**config.mk**
```make
export PLATFORM = asap7
export DESIGN_NAME = sseg_scan_decoder
export DESIGN_NICKNAME = d
export VERILOG_FILES = /design/src/rtl/sseg_scan_decoder.sv
export SDC_FILE = /design/constraint.sdc
export NUM_CORES = 1
export LEC_CHECK = 0
export BUFFER_PORTS_ARGS = -buffer_cell BUFx2_ASAP7_75t_R
export CORE_UTILIZATION = 55
export CORNER = TC
export CTS_CLUSTER_SIZE = 8
export DETAILED_ROUTE_END_ITERATION = 8
export PLACE_DENSITY = 0.77
export RECOVER_POWER = 50
export SETUP_SLACK_MARGIN = 15.0
export SYNTH_ARGS = -nofsm -noshare
export SYNTH_HDL_FRONTEND = slang
export SYNTH_SLANG_ARGS = --single-unit
```
**constraint.sdc**
```tcl
# times in ps, capacitances in fF
create_clock -name clk -period 880 [get_ports clk]
set_clock_uncertainty 10 [all_clocks]
set_input_delay 0 -clock clk [delete_from_list [all_inputs] [get_ports clk]]
set_output_delay 0 -clock clk [all_outputs]
set_load 5 [all_outputs]
```
**src/rtl/sseg_scan_decoder.sv**
```systemverilog
// sseg_scan_decoder: recovers hex digits from a time-multiplexed, active-low seven-segment bus.
// A digit is captured once its an/sseg/dp lines have held steady for SETTLE_CYC cycles.
module sseg_scan_decoder #(
  parameter int unsigned SETTLE_CYC = 16,
  parameter int unsigned STALE_CYC  = 2_000_000
) (
  input  logic        clk,
  input  logic        rst,
  input  logic [7:0]  an,
  input  logic [6:0]  sseg,
  input  logic        dp,
  output logic [31:0] hex,
  output logic [7:0]  dig_valid,
  output logic [7:0]  blank,
  output logic [7:0]  dp_out,
  output logic        frame_done,
  output logic        pat_err,
  output logic        an_err
);
  typedef struct packed {
    logic [7:0] an;
    logic [6:0] sseg;
    logic       dp;
  } bus_t;

  bus_t        in_q, prev_q;
  logic [15:0] stab_cnt;
  logic [31:0] stale_cnt;
  logic [7:0]  seen, seen_nxt, sel;
  logic [4:0]  dec;
  logic        stable, capture, single, multi, cap_one, hit, is_blank, expire;

  // {hit, value}; hit=0 for anything outside the 16-glyph set
  function automatic logic [4:0] decode(input logic [6:0] s);
    case (s)
      7'b1000000: decode = 5'h10;
      7'b1111001: decode = 5'h11;
      7'b0100100: decode = 5'h12;
      7'b0110000: decode = 5'h13;
      7'b0011001: decode = 5'h14;
      7'b0010010: decode = 5'h15;
      7'b0000010: decode = 5'h16;
      7'b1111000: decode = 5'h17;
      7'b0000000: decode = 5'h18;
      7'b0010000: decode = 5'h19;
      7'b0001000: decode = 5'h1A;
      7'b0000011: decode = 5'h1B;
      7'b1000110: decode = 5'h1C;
      7'b0100001: decode = 5'h1D;
      7'b0000110: decode = 5'h1E;
      7'b0001110: decode = 5'h1F;
      default:    decode = 5'h00;
    endcase
  endfunction

  assign stable   = (in_q == prev_q);
  // the edge that moves the count to SETTLE_CYC-1 is the single capture edge of a run
  assign capture  = stable && (stab_cnt == 16'(SETTLE_CYC - 2));
  assign sel      = ~in_q.an;
  assign single   = $onehot(sel);
  assign multi    = !single && (in_q.an != 8'hFF);
  assign cap_one  = capture && single;
  assign dec      = decode(in_q.sseg);
  assign hit      = dec[4];
  assign is_blank = (in_q.sseg == 7'h7F);
  assign seen_nxt = seen | sel;
  assign expire   = (STALE_CYC != 0) && !cap_one && (stale_cnt == 32'(STALE_CYC - 1));

  always_ff @(posedge clk) begin
    if (rst) begin
      in_q       <= '1;
      prev_q     <= '1;
      stab_cnt   <= '0;
      stale_cnt  <= '0;
      seen       <= '0;
      frame_done <= 1'b0;
      pat_err    <= 1'b0;
      an_err     <= 1'b0;
    end else begin
      in_q   <= '{an: an, sseg: sseg, dp: dp};
      prev_q <= in_q;
      if (!stable)                             stab_cnt <= '0;
      else if (stab_cnt != 16'(SETTLE_CYC)) stab_cnt <= stab_cnt + 16'd1;
      frame_done <= 1'b0;
      pat_err    <= cap_one && !hit && !is_blank;
      an_err     <= capture && multi;
      if (cap_one) begin
        stale_cnt <= '0;
        if (seen_nxt == 8'hFF) begin
          seen       <= '0;
          frame_done <= 1'b1;
        end else begin
          seen <= seen_nxt;
        end
      end else begin
        if (expire) seen <= '0;
        if (stale_cnt != 32'(STALE_CYC)) stale_cnt <= stale_cnt + 32'd1;
      end
    end
  end

  always_ff @(posedge clk) begin
    if (rst) begin
      hex       <= '0;
      dig_valid <= '0;
      blank     <= '0;
      dp_out    <= '0;
    end else begin
      for (int i = 0; i < 8; i++) begin
        if (cap_one && sel[i]) begin
          dp_out[i]    <= ~in_q.dp;
          blank[i]     <= is_blank;
          dig_valid[i] <= hit;
          if (hit) hex[4*i +: 4] <= dec[3:0];
        end else if (expire) begin
          dig_valid[i] <= 1'b0;
        end
      end
    end
  end
endmodule

```
==> run summary, run 1 <==
status: complete, no violations
sequential share of power: 49.3%
maximum level of the CTS H-tree: 4
synthesized net count: 816
Ports: 77
clock sinks: 147
final hold vios: 0
Worst Max-Slew Pin Slew: 277 ps
Final Cycle Share: 66.5%
Slew Viols, Final: 0
FF-to-FF setup slack: 295 ps
HP Start: sseg[3]
Worst R2R Start: in_q[9]$_SDFF_PP1_
Clock Power Share: 44.3%
Avg WL per Cell: 1.99 µm
Total GRT Usage: 10.2%
Setup Buffers After CTS: 0
FILL cells: 923
CTS Root Cell: BUFx4
Avg Inst Size Synth: 0.129 µm²
first-pass GRT wire length: 3.27 mm
HP Class: in -> reg
Yosys top cell by area: DFFHQNx1
largest cells by area after synthesis: DFFHQNx1 (42%), AND3x1 (6.4%), NAND2x1 (5.5%), INVx1 (3.9%), OA211x2 (3.8%)
ANT nets after route: 0
die span in x: 15.7 µm
area fraction of the dominant cell type after synthesis: 41.8%
endpoints failing setup: 0
1st-iter DRT viols: 216
n_diodes: 0
# resized after CTS: 0
sequential area share after synthesis: 41.8%
# rows: 50
commonest register cell after synthesis: DFFHQNx1
FF-to-FF path depth: 7
Vias: 7693
Post-Syn Instances: 797
Crit path required time: 949 ps
layout cell share with drive strength beyond 1: 35.1%
Leak Pwr: 111 nW
Nets: 937
post-layout minimum cycle time: 585 ps
Multi-input gate area: 51.4 µm²
WHS Endpoint: in_q[4]$_SDFF_PP1_
sw power: 0.0991 mW
dpl hpwl: 1.38 mm
final WL: 2.05 mm
number of global-route vias before repair: 6923
die height: 15.7 µm
worst skew pair latency: 90 ps
CP Launch Type: flip-flop
reg2reg end: stale_cnt[30]$_SDFFE_PP0P_
Async S/R FF share, synth: 0%
starting density of the core: 55.8%
CP max FO: 30
Setup TNS: 0 ps
Final Wtd Congestion: 0.587
worst hold stages: 7
Comb pwr share: 6.4%
Synth Register Bits: 147
Tot Pwr: 0.418 mW
top post-synthesis cells by count: DFFHQNx1 (147), INVx1 (92), AND3x1 (75)
CTS Buffer Depth: 2
Yosys cell types: 31
internal power: 0.319 mW
total global routing overflow: 0
Max Cap Viol: 0
drt pass-1 iters: 4
Net Sw Frac: 23.7%
Fmax: 1710 MHz
CTS buffer count: 17
RSZ-0062 raised after global routing: false
pwr dens: 3540 nW/µm²
Residual DRC: 0
Slew HR: 13.6%
Setup CP Type: reg -> reg
Syn. warnings: 1
number of I/O port buffers: 76
cts hold-fix bufs: 81
clock-pin slew on the worst setup and hold paths: 16 ps
Worst EP arrival: 654 ps
Max rail drop VDD: 1240 µV
vias per inst: 7.46
core area: 184 µm²
top-count cell post-synth: DFFHQNx1
Mapped Area: 102 µm²
flip-flop and latch area: 42.9 µm²
CP endpoint kind: flip-flop
area delta synth->final: 15.2%
CTS tree: built
largest net degree at the start of global routing: 61
Die Area: 245 µm²
## final cells by class
class	count	share of cell area, %
clock buffers	24	3.69
well taps	100	2.47
clock inverters	8	0.827
repair buffers	159	9.81
multi-input cells	501	43.5
flip-flops and latches	147	36.3
inverters	92	3.41
## logic make-up (layout without fill, tap and decap cells)
kind of cell,after synthesis,after routing,share of synthesized area [%]
AO/OA/AOI/OAI,113,113,12.7
XOR/XNOR,27,27,4.24
AND/OR/NAND/NOR,359,359,32.8
flip-flops,147,147,41.8
adder cells (fa/ha/maj),2,2,0.327
buffers and inverters,149,283,8.05
## placed cells by master (no fill, tap or decap), types with 2 or more instances in the layout
master	Yosys	routed
NOR2x1	35	35
INVx3	0	3
INVx1	92	92
AND3x1	75	75
AO22x1	4	4
OAI21x1	18	18
AOI211x1	10	10
OR4x1	26	26
BUFx4f	0	2
OR5x1	27	27
AO21x1	25	25
BUFx10	0	19
AND4x1	24	24
BUFx2	52	161
INVx5	0	2
OR2x2	43	43
OA21x2	13	13
DFFHQNx1	147	147
XOR2x2	23	23
NOR3x1	2	2
XNOR2x2	3	3
NAND2x1	65	65
OA211x2	33	33
AO32x1	8	8
INVx6	0	2
AND2x2	18	18
OR3x1	29	29
AND5x1	11	11
NAND3x1	3	3
## per-stage QoR
| step | setup WS, ps | util [%] | cell area, µm² | hold slack [ps] | cells |
|---|---|---|---|---|---|
| 2_1_floorplan | 456 | - | 102 | 0.124 | 797 |
| 3_3_place_gp | 323 | 58.2 | 107 | 16.3 | 918 |
| 3_5_place_dp | 312 | 58.2 | 107 | 16.4 | 918 |
| 4_1_cts | 307 | 64.3 | 118 | 8.22 | 1031 |
| 5_1_grt | 269 | 64.3 | 118 | 2.98 | 1031 |
| 6_report | 295 | 64.3 | 118 | 6.55 | 1031 |
## power by group through the flow
stage | clock network [mW] | registers, mW | logic [mW]
after floorplan | 0 | 0.208 | 0.0224
after global placement | 0 | 0.212 | 0.0201
after detailed placement | 0 | 0.212 | 0.0205
after CTS | 0.186 | 0.206 | 0.0264
after global routing | 0.194 | 0.206 | 0.0278
final | 0.185 | 0.206 | 0.0267
## routing by layer
layer	up-vias	track usage [%]	routed length, µm
M5	0	2.91	53
M1	2993	-	-
M4	66	3.08	199
M6	0	0	0
M2	4122	23.6	783
M3	512	20.1	1010
M7	-	0	0
## critical path, stage by stage (launching register included)
cell,delay (ps)
DFFHQNx1,91
FAx1,88
INVx1,20
MAJx2,33
OR5x1,63
OR4x1,110
AND2x2,84
OA211x2,65
## flip-flops by register name, summed over array words and instances, names as in the netlist
| signal | flops |
|---|---|
| dig_valid | 8 |
| frame_done | 1 |
| stab_cnt | 16 |
| stale_cnt | 32 |
| an_err | 1 |
| in_q | 16 |
| pat_err | 1 |
| dp_out | 8 |
| hex | 32 |
| prev_q | 16 |
| seen | 8 |
| blank | 8 |
## worst max-delay path by stage
stage	end	start	slack (ps)
finish	stale_cnt[30]$_SDFFE_PP0P_	in_q[9]$_SDFF_PP1_	295
detailed placement	stale_cnt[30]$_SDFFE_PP0P_	in_q[9]$_SDFF_PP1_	312
floorplan	hex[25]$_SDFFE_PP0P_	in_q[9]$_SDFF_PP1_	456
global route	stale_cnt[30]$_SDFFE_PP0P_	in_q[9]$_SDFF_PP1_	269
CTS	stale_cnt[30]$_SDFFE_PP0P_	in_q[9]$_SDFF_PP1_	307
global placement	stale_cnt[30]$_SDFFE_PP0P_	in_q[9]$_SDFF_PP1_	323
No activity file was read; power rests on OpenSTA's default activity.
==> run 2: changes to the inputs <==
Settings changed: ABC_AREA set to 1, CORE_UTILIZATION 55 to 54, PLACE_DENSITY 0.77 to 0.78.
Clock period 880 ps to 500 ps, I/O delays scaled along.
==> run 2 against run 1 <==
Net effect: the run now ends with capacitance limit, slew limit unresolved; clock power rose by 96%; global-route usage fell by 1.6 points; register-to-register slack got worse by 260 ps; cell area rose by 9.5%; first-iteration DRC count fell by 67%; critical path type unchanged; critical endpoint is now hex[17]$_SDFFE_PP0P_; highest routed layer unchanged.
==> run summary, run 2 <==
status: complete, but fails checks (was complete, no violations)
failing checks: capacitance limit, slew limit
Max rail drop VDD: 2720 µV (was 1240 µV)
layout cell share with drive strength beyond 1: 30.2% (was 35.1%)
Async S/R FF share, synth: 0% (unchanged)
worst skew pair latency: 84 ps (was 90 ps)
RSZ-0062 raised after global routing: false (unchanged)
endpoints failing setup: 0 (unchanged)
area fraction of the dominant cell type after synthesis: 38.4% (was 41.8%)
Syn. warnings: 1 (unchanged)
first-pass GRT wire length: 3.08 mm (was 3.27 mm)
Regs by FF count: hex: 32 flops, stale_cnt: 32 flops (unchanged)
Placed Area: 117 µm² (was 107 µm²)
Slew HR: -85.6% (was 13.6%)
# resized after CTS: 0 (unchanged)
die span in x: 16.4 µm (was 15.7 µm)
Vias: 7047 (was 7693)
CP max FO: 16 (was 30)
FF-to-FF path depth: 12 (was 7)
pwr dens: 6030 nW/µm² (was 3540 nW/µm²)
Synth Register Bits: 147 (unchanged)
Critical Path End: hex[17]$_SDFFE_PP0P_ (was stale_cnt[30]$_SDFFE_PP0P_)
most frequent cells in the layout: BUFx2 (161), DFFHQNx1 (147), NOR2x1 (121) (was BUFx2 (161), DFFHQNx1 (147), INVx1 (92))
Ports: 77 (unchanged)
number of global-route vias before repair: 6828 (was 6923)
Post-Syn Instances: 867 (was 797)
Worst R2R Start: in_q[9]$_SDFF_PP1_ (unchanged)
Final Cycle Share: 92.6% (was 66.5%)
FF-to-FF setup slack: 37 ps (was 295 ps)
n_diodes: 0 (unchanged)
worst setup path startpoint: in_q[9]$_SDFF_PP1_ (unchanged)
drt pass-1 iters: 3 (was 4)
Worst EP arrival: 528 ps (was 654 ps)
Final Instance Count excl. Fillers: 1136 (was 1031)
final hold vios: 0 (unchanged)
die height: 16.4 µm (was 15.7 µm)
ANT nets after route: 0 (unchanged)
Residual DRC: 0 (unchanged)
Fmax: 2160 MHz (was 1710 MHz)
Setup TNS: 0 ps (unchanged)
CTS tree: built (unchanged)
1st-iter DRT viols: 71 (was 216)
total global routing overflow: 0 (unchanged)
CTS Buffer Depth: 2 (unchanged)
core area: 201 µm² (was 184 µm²)
CP Launch Type: flip-flop (unchanged)
area delta synth->final: 15.9% (was 15.2%)
Max Cap Viol: 1 (was 0)
Final Wtd Congestion: 0.557 (was 0.587)
Setup Buffers After CTS: 0 (unchanged)
dpl hpwl: 1.34 mm (was 1.38 mm)
Tot Pwr: 0.780 mW (was 0.418 mW)
wire length on M2: 769 µm (was 783 µm)
Die Area: 268 µm² (was 245 µm²)
Slew Viols, Final: 47 (was 0)
Avg Inst Size Synth: 0.129 µm² (about the same)
synthesized net count: 886 (was 816)
Setup CP Type: reg -> reg (unchanged)
starting density of the core: 55.5% (was 55.8%)
clock sinks: 147 (unchanged)
CTS buffer count: 17 (unchanged)
placed insts: 1021 (was 918)
maximum level of the CTS H-tree: 4 (unchanged)
commonest register cell after synthesis: DFFHQNx1 (unchanged)
top-count cell post-synth: DFFHQNx1 (unchanged)
clock-pin slew on the worst setup and hold paths: 16 ps (about the same)
final WL: 1.82 mm (was 2.05 mm)
Finished Cell Area: 129 µm² (was 118 µm²)
Worst Max-Slew Pin Slew: 594 ps (was 277 ps)
Mapped Area: 112 µm² (was 102 µm²)
Total GRT Usage: 8.64% (was 10.2%)
M3 routed WL: 880 µm (was 1.01 mm)
largest cells by area after synthesis: DFFHQNx1 (38%), NOR2x1 (9.5%), NAND2x1 (8.9%), OAI21x1 (5.4%), AOI21x1 (5.2%) (was DFFHQNx1 (42%), AND3x1 (6.4%), NAND2x1 (5.5%), INVx1 (3.9%), OA211x2 (3.8%))
CP endpoint kind: flip-flop (unchanged)
Nets: 1038 (was 937)
top post-synthesis cells by count: DFFHQNx1 (147), NOR2x1 (121), INVx1 (115) (was DFFHQNx1 (147), INVx1 (92), AND3x1 (75))
post-layout minimum cycle time: 463 ps (was 585 ps)
commonest non-fill, non-tap cell in the layout: BUFx2 (unchanged)
reg2reg end: hex[17]$_SDFFE_PP0P_ (was stale_cnt[30]$_SDFFE_PP0P_)
Yosys cell types: 40 (was 31)
Yosys top cell by area: DFFHQNx1 (unchanged)
sequential area share after synthesis: 38.4% (was 41.8%)
Leak Pwr: 115 nW (was 111 nW)
HP Class: in -> reg (unchanged)
vias per inst: 6.20 (was 7.46)
Avg WL per Cell: 1.60 µm (was 1.99 µm)
CTS Root Cell: BUFx4 (unchanged)
# rows: 52 (was 50)
M4 WL: 124 µm (was 199 µm)
largest net degree at the start of global routing: 47 (was 61)
number of I/O port buffers: 76 (unchanged)
Crit path required time: 565 ps (was 949 ps)
run 2: stage by stage:
stage	hold WS [ps]	utilization, %	worst slack [ps]
floorplan	0.124	-	97.7
global placement	16.4	58.3	51.2
detailed placement	16.5	58.3	44.6
CTS	9.99	64.4	40.0
global route	7.65	64.3	15.4
finish	11.3	64.3	36.8
run 2: how the worst min path moves through the flow:
stage / startpoint / endpoint / slack, ps / cells after the start
after floorplan: dp / in_q[0]$_SDFF_PP1_ / 0.1 / 1
after global placement: an[4] / in_q[12]$_SDFF_PP1_ / 16 / 2
after detailed placement: sseg[1] / in_q[2]$_SDFF_PP1_ / 16 / 2
after CTS: an[5] / in_q[13]$_SDFF_PP1_ / 10 / 7
after global routing: an[5] / in_q[13]$_SDFF_PP1_ / 8 / 7
final: rst / frame_done$_SDFF_PP0_ / 11 / 5
run 2: logic make-up after synthesis:
| group | after synthesis | share of synthesized area (%) |
|---|---|---|
| AND/OR/NAND/NOR | 400 | 35.7 |
| buffers and inverters | 157 | 8.51 |
| flip-flops | 147 | 38.4 |
| AO/OA/AOI/OAI | 142 | 14.3 |
| XOR/XNOR | 20 | 2.89 |
| adder cells (fa/ha/maj) | 1 | 0.183 |
run 2: worst max-delay path, stage by stage, from the launching register on:
cell	delay, ps
DFFHQNx1	62
FAx1	84
INVx1	33
OAI21x1	16
NAND3x1	22
NOR2x1	19
NAND3x1	25
NOR2x2	34
BUFx6f	39
NAND2x1	44
NOR2x2	28
NOR2x1	21
NOR2x2	14
run 2: timing repair:
item                       in CTS  in global routing
setup endpoints to repair       0                  0
hold buffers                   83                  0
hold endpoints to repair       25                  0
run 2: per-layer routing:
layer / track usage (%) / up-vias / part of all wire, %
M1: - / 3013 / -
M2: 20.3 / 3775 / 42
M3: 17.1 / 212 / 48
M4: 2.35 / 47 / 6.8
M5: 2.42 / 0 / 2.2
M6: 0 / 0 / 0
M7: 0 / - / 0
run 2: power by group:
part | switching [mW] | internal (mW)
clock | 0.148 | 0.214
combinational | 0.0309 | 0.0288
sequential | 0.00567 | 0.352
total | 0.184 | 0.595
run 2: area by class of cell:
cell class | count | area (µm²)
multi-input cells | 563 | 59.2
clock inverters | 9 | 1.34
inverters | 121 | 5.50
clock buffers | 23 | 4.88
flip-flops and latches | 147 | 42.9
well taps | 104 | 3.03
fillers | 1063 | 71.6
repair buffers | 169 | 12.5
==> run 3: changes to the inputs <==
--- a/config.mk
+++ b/config.mk
@@ -13,3 +13,3 @@
 export DETAILED_ROUTE_END_ITERATION = 8
-export PLACE_DENSITY = 0.78
+export PLACE_DENSITY_LB_ADDON = 0.08
 export RECOVER_POWER = 50
--- a/constraint.sdc
+++ b/constraint.sdc
@@ -5,2 +5,2 @@
 set_output_delay 0 -clock clk [all_outputs]
-set_load 5 [all_outputs]
+set_load 10 [all_outputs]
==> run 3 against run 2 <==
Net effect: the run still ends with capacitance limit, slew limit unresolved; via count increased by 3.8%; utilization about the same; sequential share of layout area hardly changed; final cell count up 0.18%; hold slack got worse by 8.6 ps; die area unchanged.
==> run summary, run 3 (synthesis results as in run 2) <==
endpoints failing setup: 0 (unchanged)
Setup CP Type: reg -> reg (unchanged)
Regs by FF count: hex: 32 flops, stale_cnt: 32 flops (unchanged)
commonest non-fill, non-tap cell in the layout: BUFx2 (unchanged)
worst skew pair latency: 85 ps (was 84 ps)
Worst EP arrival: 525 ps (was 528 ps)
vias per inst: 6.43 (was 6.20)
Placed Area: 117 µm² (about the same)
Worst Max-Slew Pin Slew: 587 ps (was 594 ps)
clock-pin slew on the worst setup and hold paths: 16 ps (about the same)
FF-to-FF path depth: 13 (was 12)
WHS Endpoint: in_q[0]$_SDFF_PP1_ (was frame_done$_SDFF_PP0_)
drt pass-1 iters: 3 (unchanged)
FF-to-FF setup slack: 41 ps (was 37 ps)
ANT nets after route: 0 (unchanged)
1st-iter DRT viols: 66 (was 71)
failing checks: capacitance limit, slew limit (unchanged)
first-pass GRT wire length: 3.27 mm (was 3.08 mm)
RSZ-0062 raised after global routing: false (unchanged)
worst hold stages: 5 (unchanged)
Setup TNS: 0 ps (unchanged)
Leak Pwr: 115 nW (about the same)
dpl hpwl: 1.47 mm (was 1.34 mm)
HP Start: rst (unchanged)
clock sinks: 147 (unchanged)
placed insts: 1021 (unchanged)
core area: 201 µm² (unchanged)
HP Class: in -> reg (unchanged)
Avg WL per Cell: 1.75 µm (was 1.60 µm)
Crit path required time: 565 ps (about the same)
die span in x: 16.4 µm (unchanged)
Total GRT Usage: 9.39% (was 8.64%)
Worst R2R Start: in_q[8]$_SDFF_PP1_ (was in_q[9]$_SDFF_PP1_)
maximum level of the CTS H-tree: 4 (unchanged)
final hold vios: 0 (unchanged)
CP endpoint kind: flip-flop (unchanged)
status: complete, but fails checks (unchanged)
# resized after CTS: 0 (unchanged)
M4 WL: 135 µm (was 124 µm)
Ports: 77 (unchanged)
CTS Root Cell: BUFx4 (unchanged)
pwr dens: 6210 nW/µm² (was 6030 nW/µm²)
# rows: 52 (unchanged)
worst hold slack: 2.76 ps (was 11.3 ps)
Die Area: 268 µm² (unchanged)
number of global-route vias before repair: 7245 (was 6828)
Slew Viols, Final: 47 (unchanged)
M3 routed WL: 1.00 mm (was 880 µm)
wire length on M2: 797 µm (was 769 µm)
CP Launch Type: flip-flop (unchanged)
CTS Buffer Depth: 2 (unchanged)
reg2reg end: hex[13]$_SDFFE_PP0P_ (was hex[17]$_SDFFE_PP0P_)
Slew HR: -83.3% (was -85.6%)
n_diodes: 0 (unchanged)
CP max FO: 17 (was 16)
area delta synth->final: 16.0% (was 15.9%)
Residual DRC: 0 (unchanged)
CTS buffer count: 17 (unchanged)
Final Wtd Congestion: 0.559 (was 0.557)
Nets: 1040 (was 1038)
Max Cap Viol: 1 (unchanged)
Fmax: 2180 MHz (was 2160 MHz)
final WL: 1.99 mm (was 1.82 mm)
starting density of the core: 55.5% (unchanged)
Final Cycle Share: 91.9% (was 92.6%)
Final Instance Count excl. Fillers: 1138 (was 1136)
layout cell share with drive strength beyond 1: 30.4% (was 30.2%)
post-layout minimum cycle time: 459 ps (was 463 ps)
largest net degree at the start of global routing: 47 (unchanged)
Finished Cell Area: 129 µm² (about the same)
CTS tree: built (unchanged)
Vias: 7312 (was 7047)
Max rail drop VDD: 2860 µV (was 2720 µV)
number of I/O port buffers: 76 (unchanged)
total global routing overflow: 0 (unchanged)
die height: 16.4 µm (unchanged)
most frequent cells in the layout: BUFx2 (163), DFFHQNx1 (147), NOR2x1 (121) (was BUFx2 (161), DFFHQNx1 (147), NOR2x1 (121))
-- run 3: final cells by class --
cell class / instances / area, µm²
sequential: 147 / 42.9
fill: 1050 / 71.6
inverter: 121 / 5.50
clock inverter: 7 / 0.569
clock buffer: 25 / 5.61
multi-input combinational: 563 / 59.2
tap: 104 / 3.03
timing repair buffer: 171 / 12.6
-- run 3: worst max-delay path, cell delays in order, from the launching register on --
cell and delay (ps):
DFFHQNx1 61, FAx1 46, BUFx2 29, INVx1 16, OAI21x1 14, NAND3x1 22
NOR2x1 20, NAND3x1 26, NOR2x2 46, BUFx3 49, NAND2x1 43, NOR2x2 27
NOR2x1 22, NOR2x2 14
-- run 3: how the worst max path moves through the flow --
| stage | from | endpoint | slack (ps) | cells past startpoint |
|---|---|---|---|---|
| finish | in_q[8]$_SDFF_PP1_ | hex[13]$_SDFFE_PP0P_ | 41 | 13 |
| global route | in_q[8]$_SDFF_PP1_ | hex[13]$_SDFFE_PP0P_ | 26 | 13 |
| CTS | in_q[8]$_SDFF_PP1_ | hex[13]$_SDFFE_PP0P_ | 47 | 13 |
| detailed placement | in_q[9]$_SDFF_PP1_ | hex[13]$_SDFFE_PP0P_ | 18 | 12 |
| global placement | in_q[9]$_SDFF_PP1_ | hex[20]$_SDFFE_PP0P_ | 26 | 12 |
| floorplan | in_q[9]$_SDFF_PP1_ | hex[0]$_SDFFE_PP0P_ | 98 | 11 |
-- run 3: per-layer routing --
layer	part of all wire, %	global-route usage (%)
M2	40	21.0
M3	50	19.5
M4	6.8	2.92
M5	2.9	2.14
M6	0	0
M7	0	0
-- run 3: through the flow --
stage	util, %	power [mW]	worst slack (ps)
floorplan	-	0.413	97.7
global placement	58.2	0.416	25.6
detailed placement	58.2	0.416	18.4
CTS	64.4	0.804	46.7
global route	64.4	0.820	26.5
finish	64.4	0.803	40.7
-- run 3: repair_timing --
action | CTS | global route
hold buffers | 83 | 0
setup buffers | 2 | 0
endpoints found under the setup margin | 3 | 0
endpoints found under the hold margin | 29 | 0
-- run 3: power by group --
part	total [mW]	switching [mW]	internal [mW]
clock	0.383	0.141	0.242
combinational	0.0612	0.0316	0.0295
sequential	0.358	0.00595	0.352
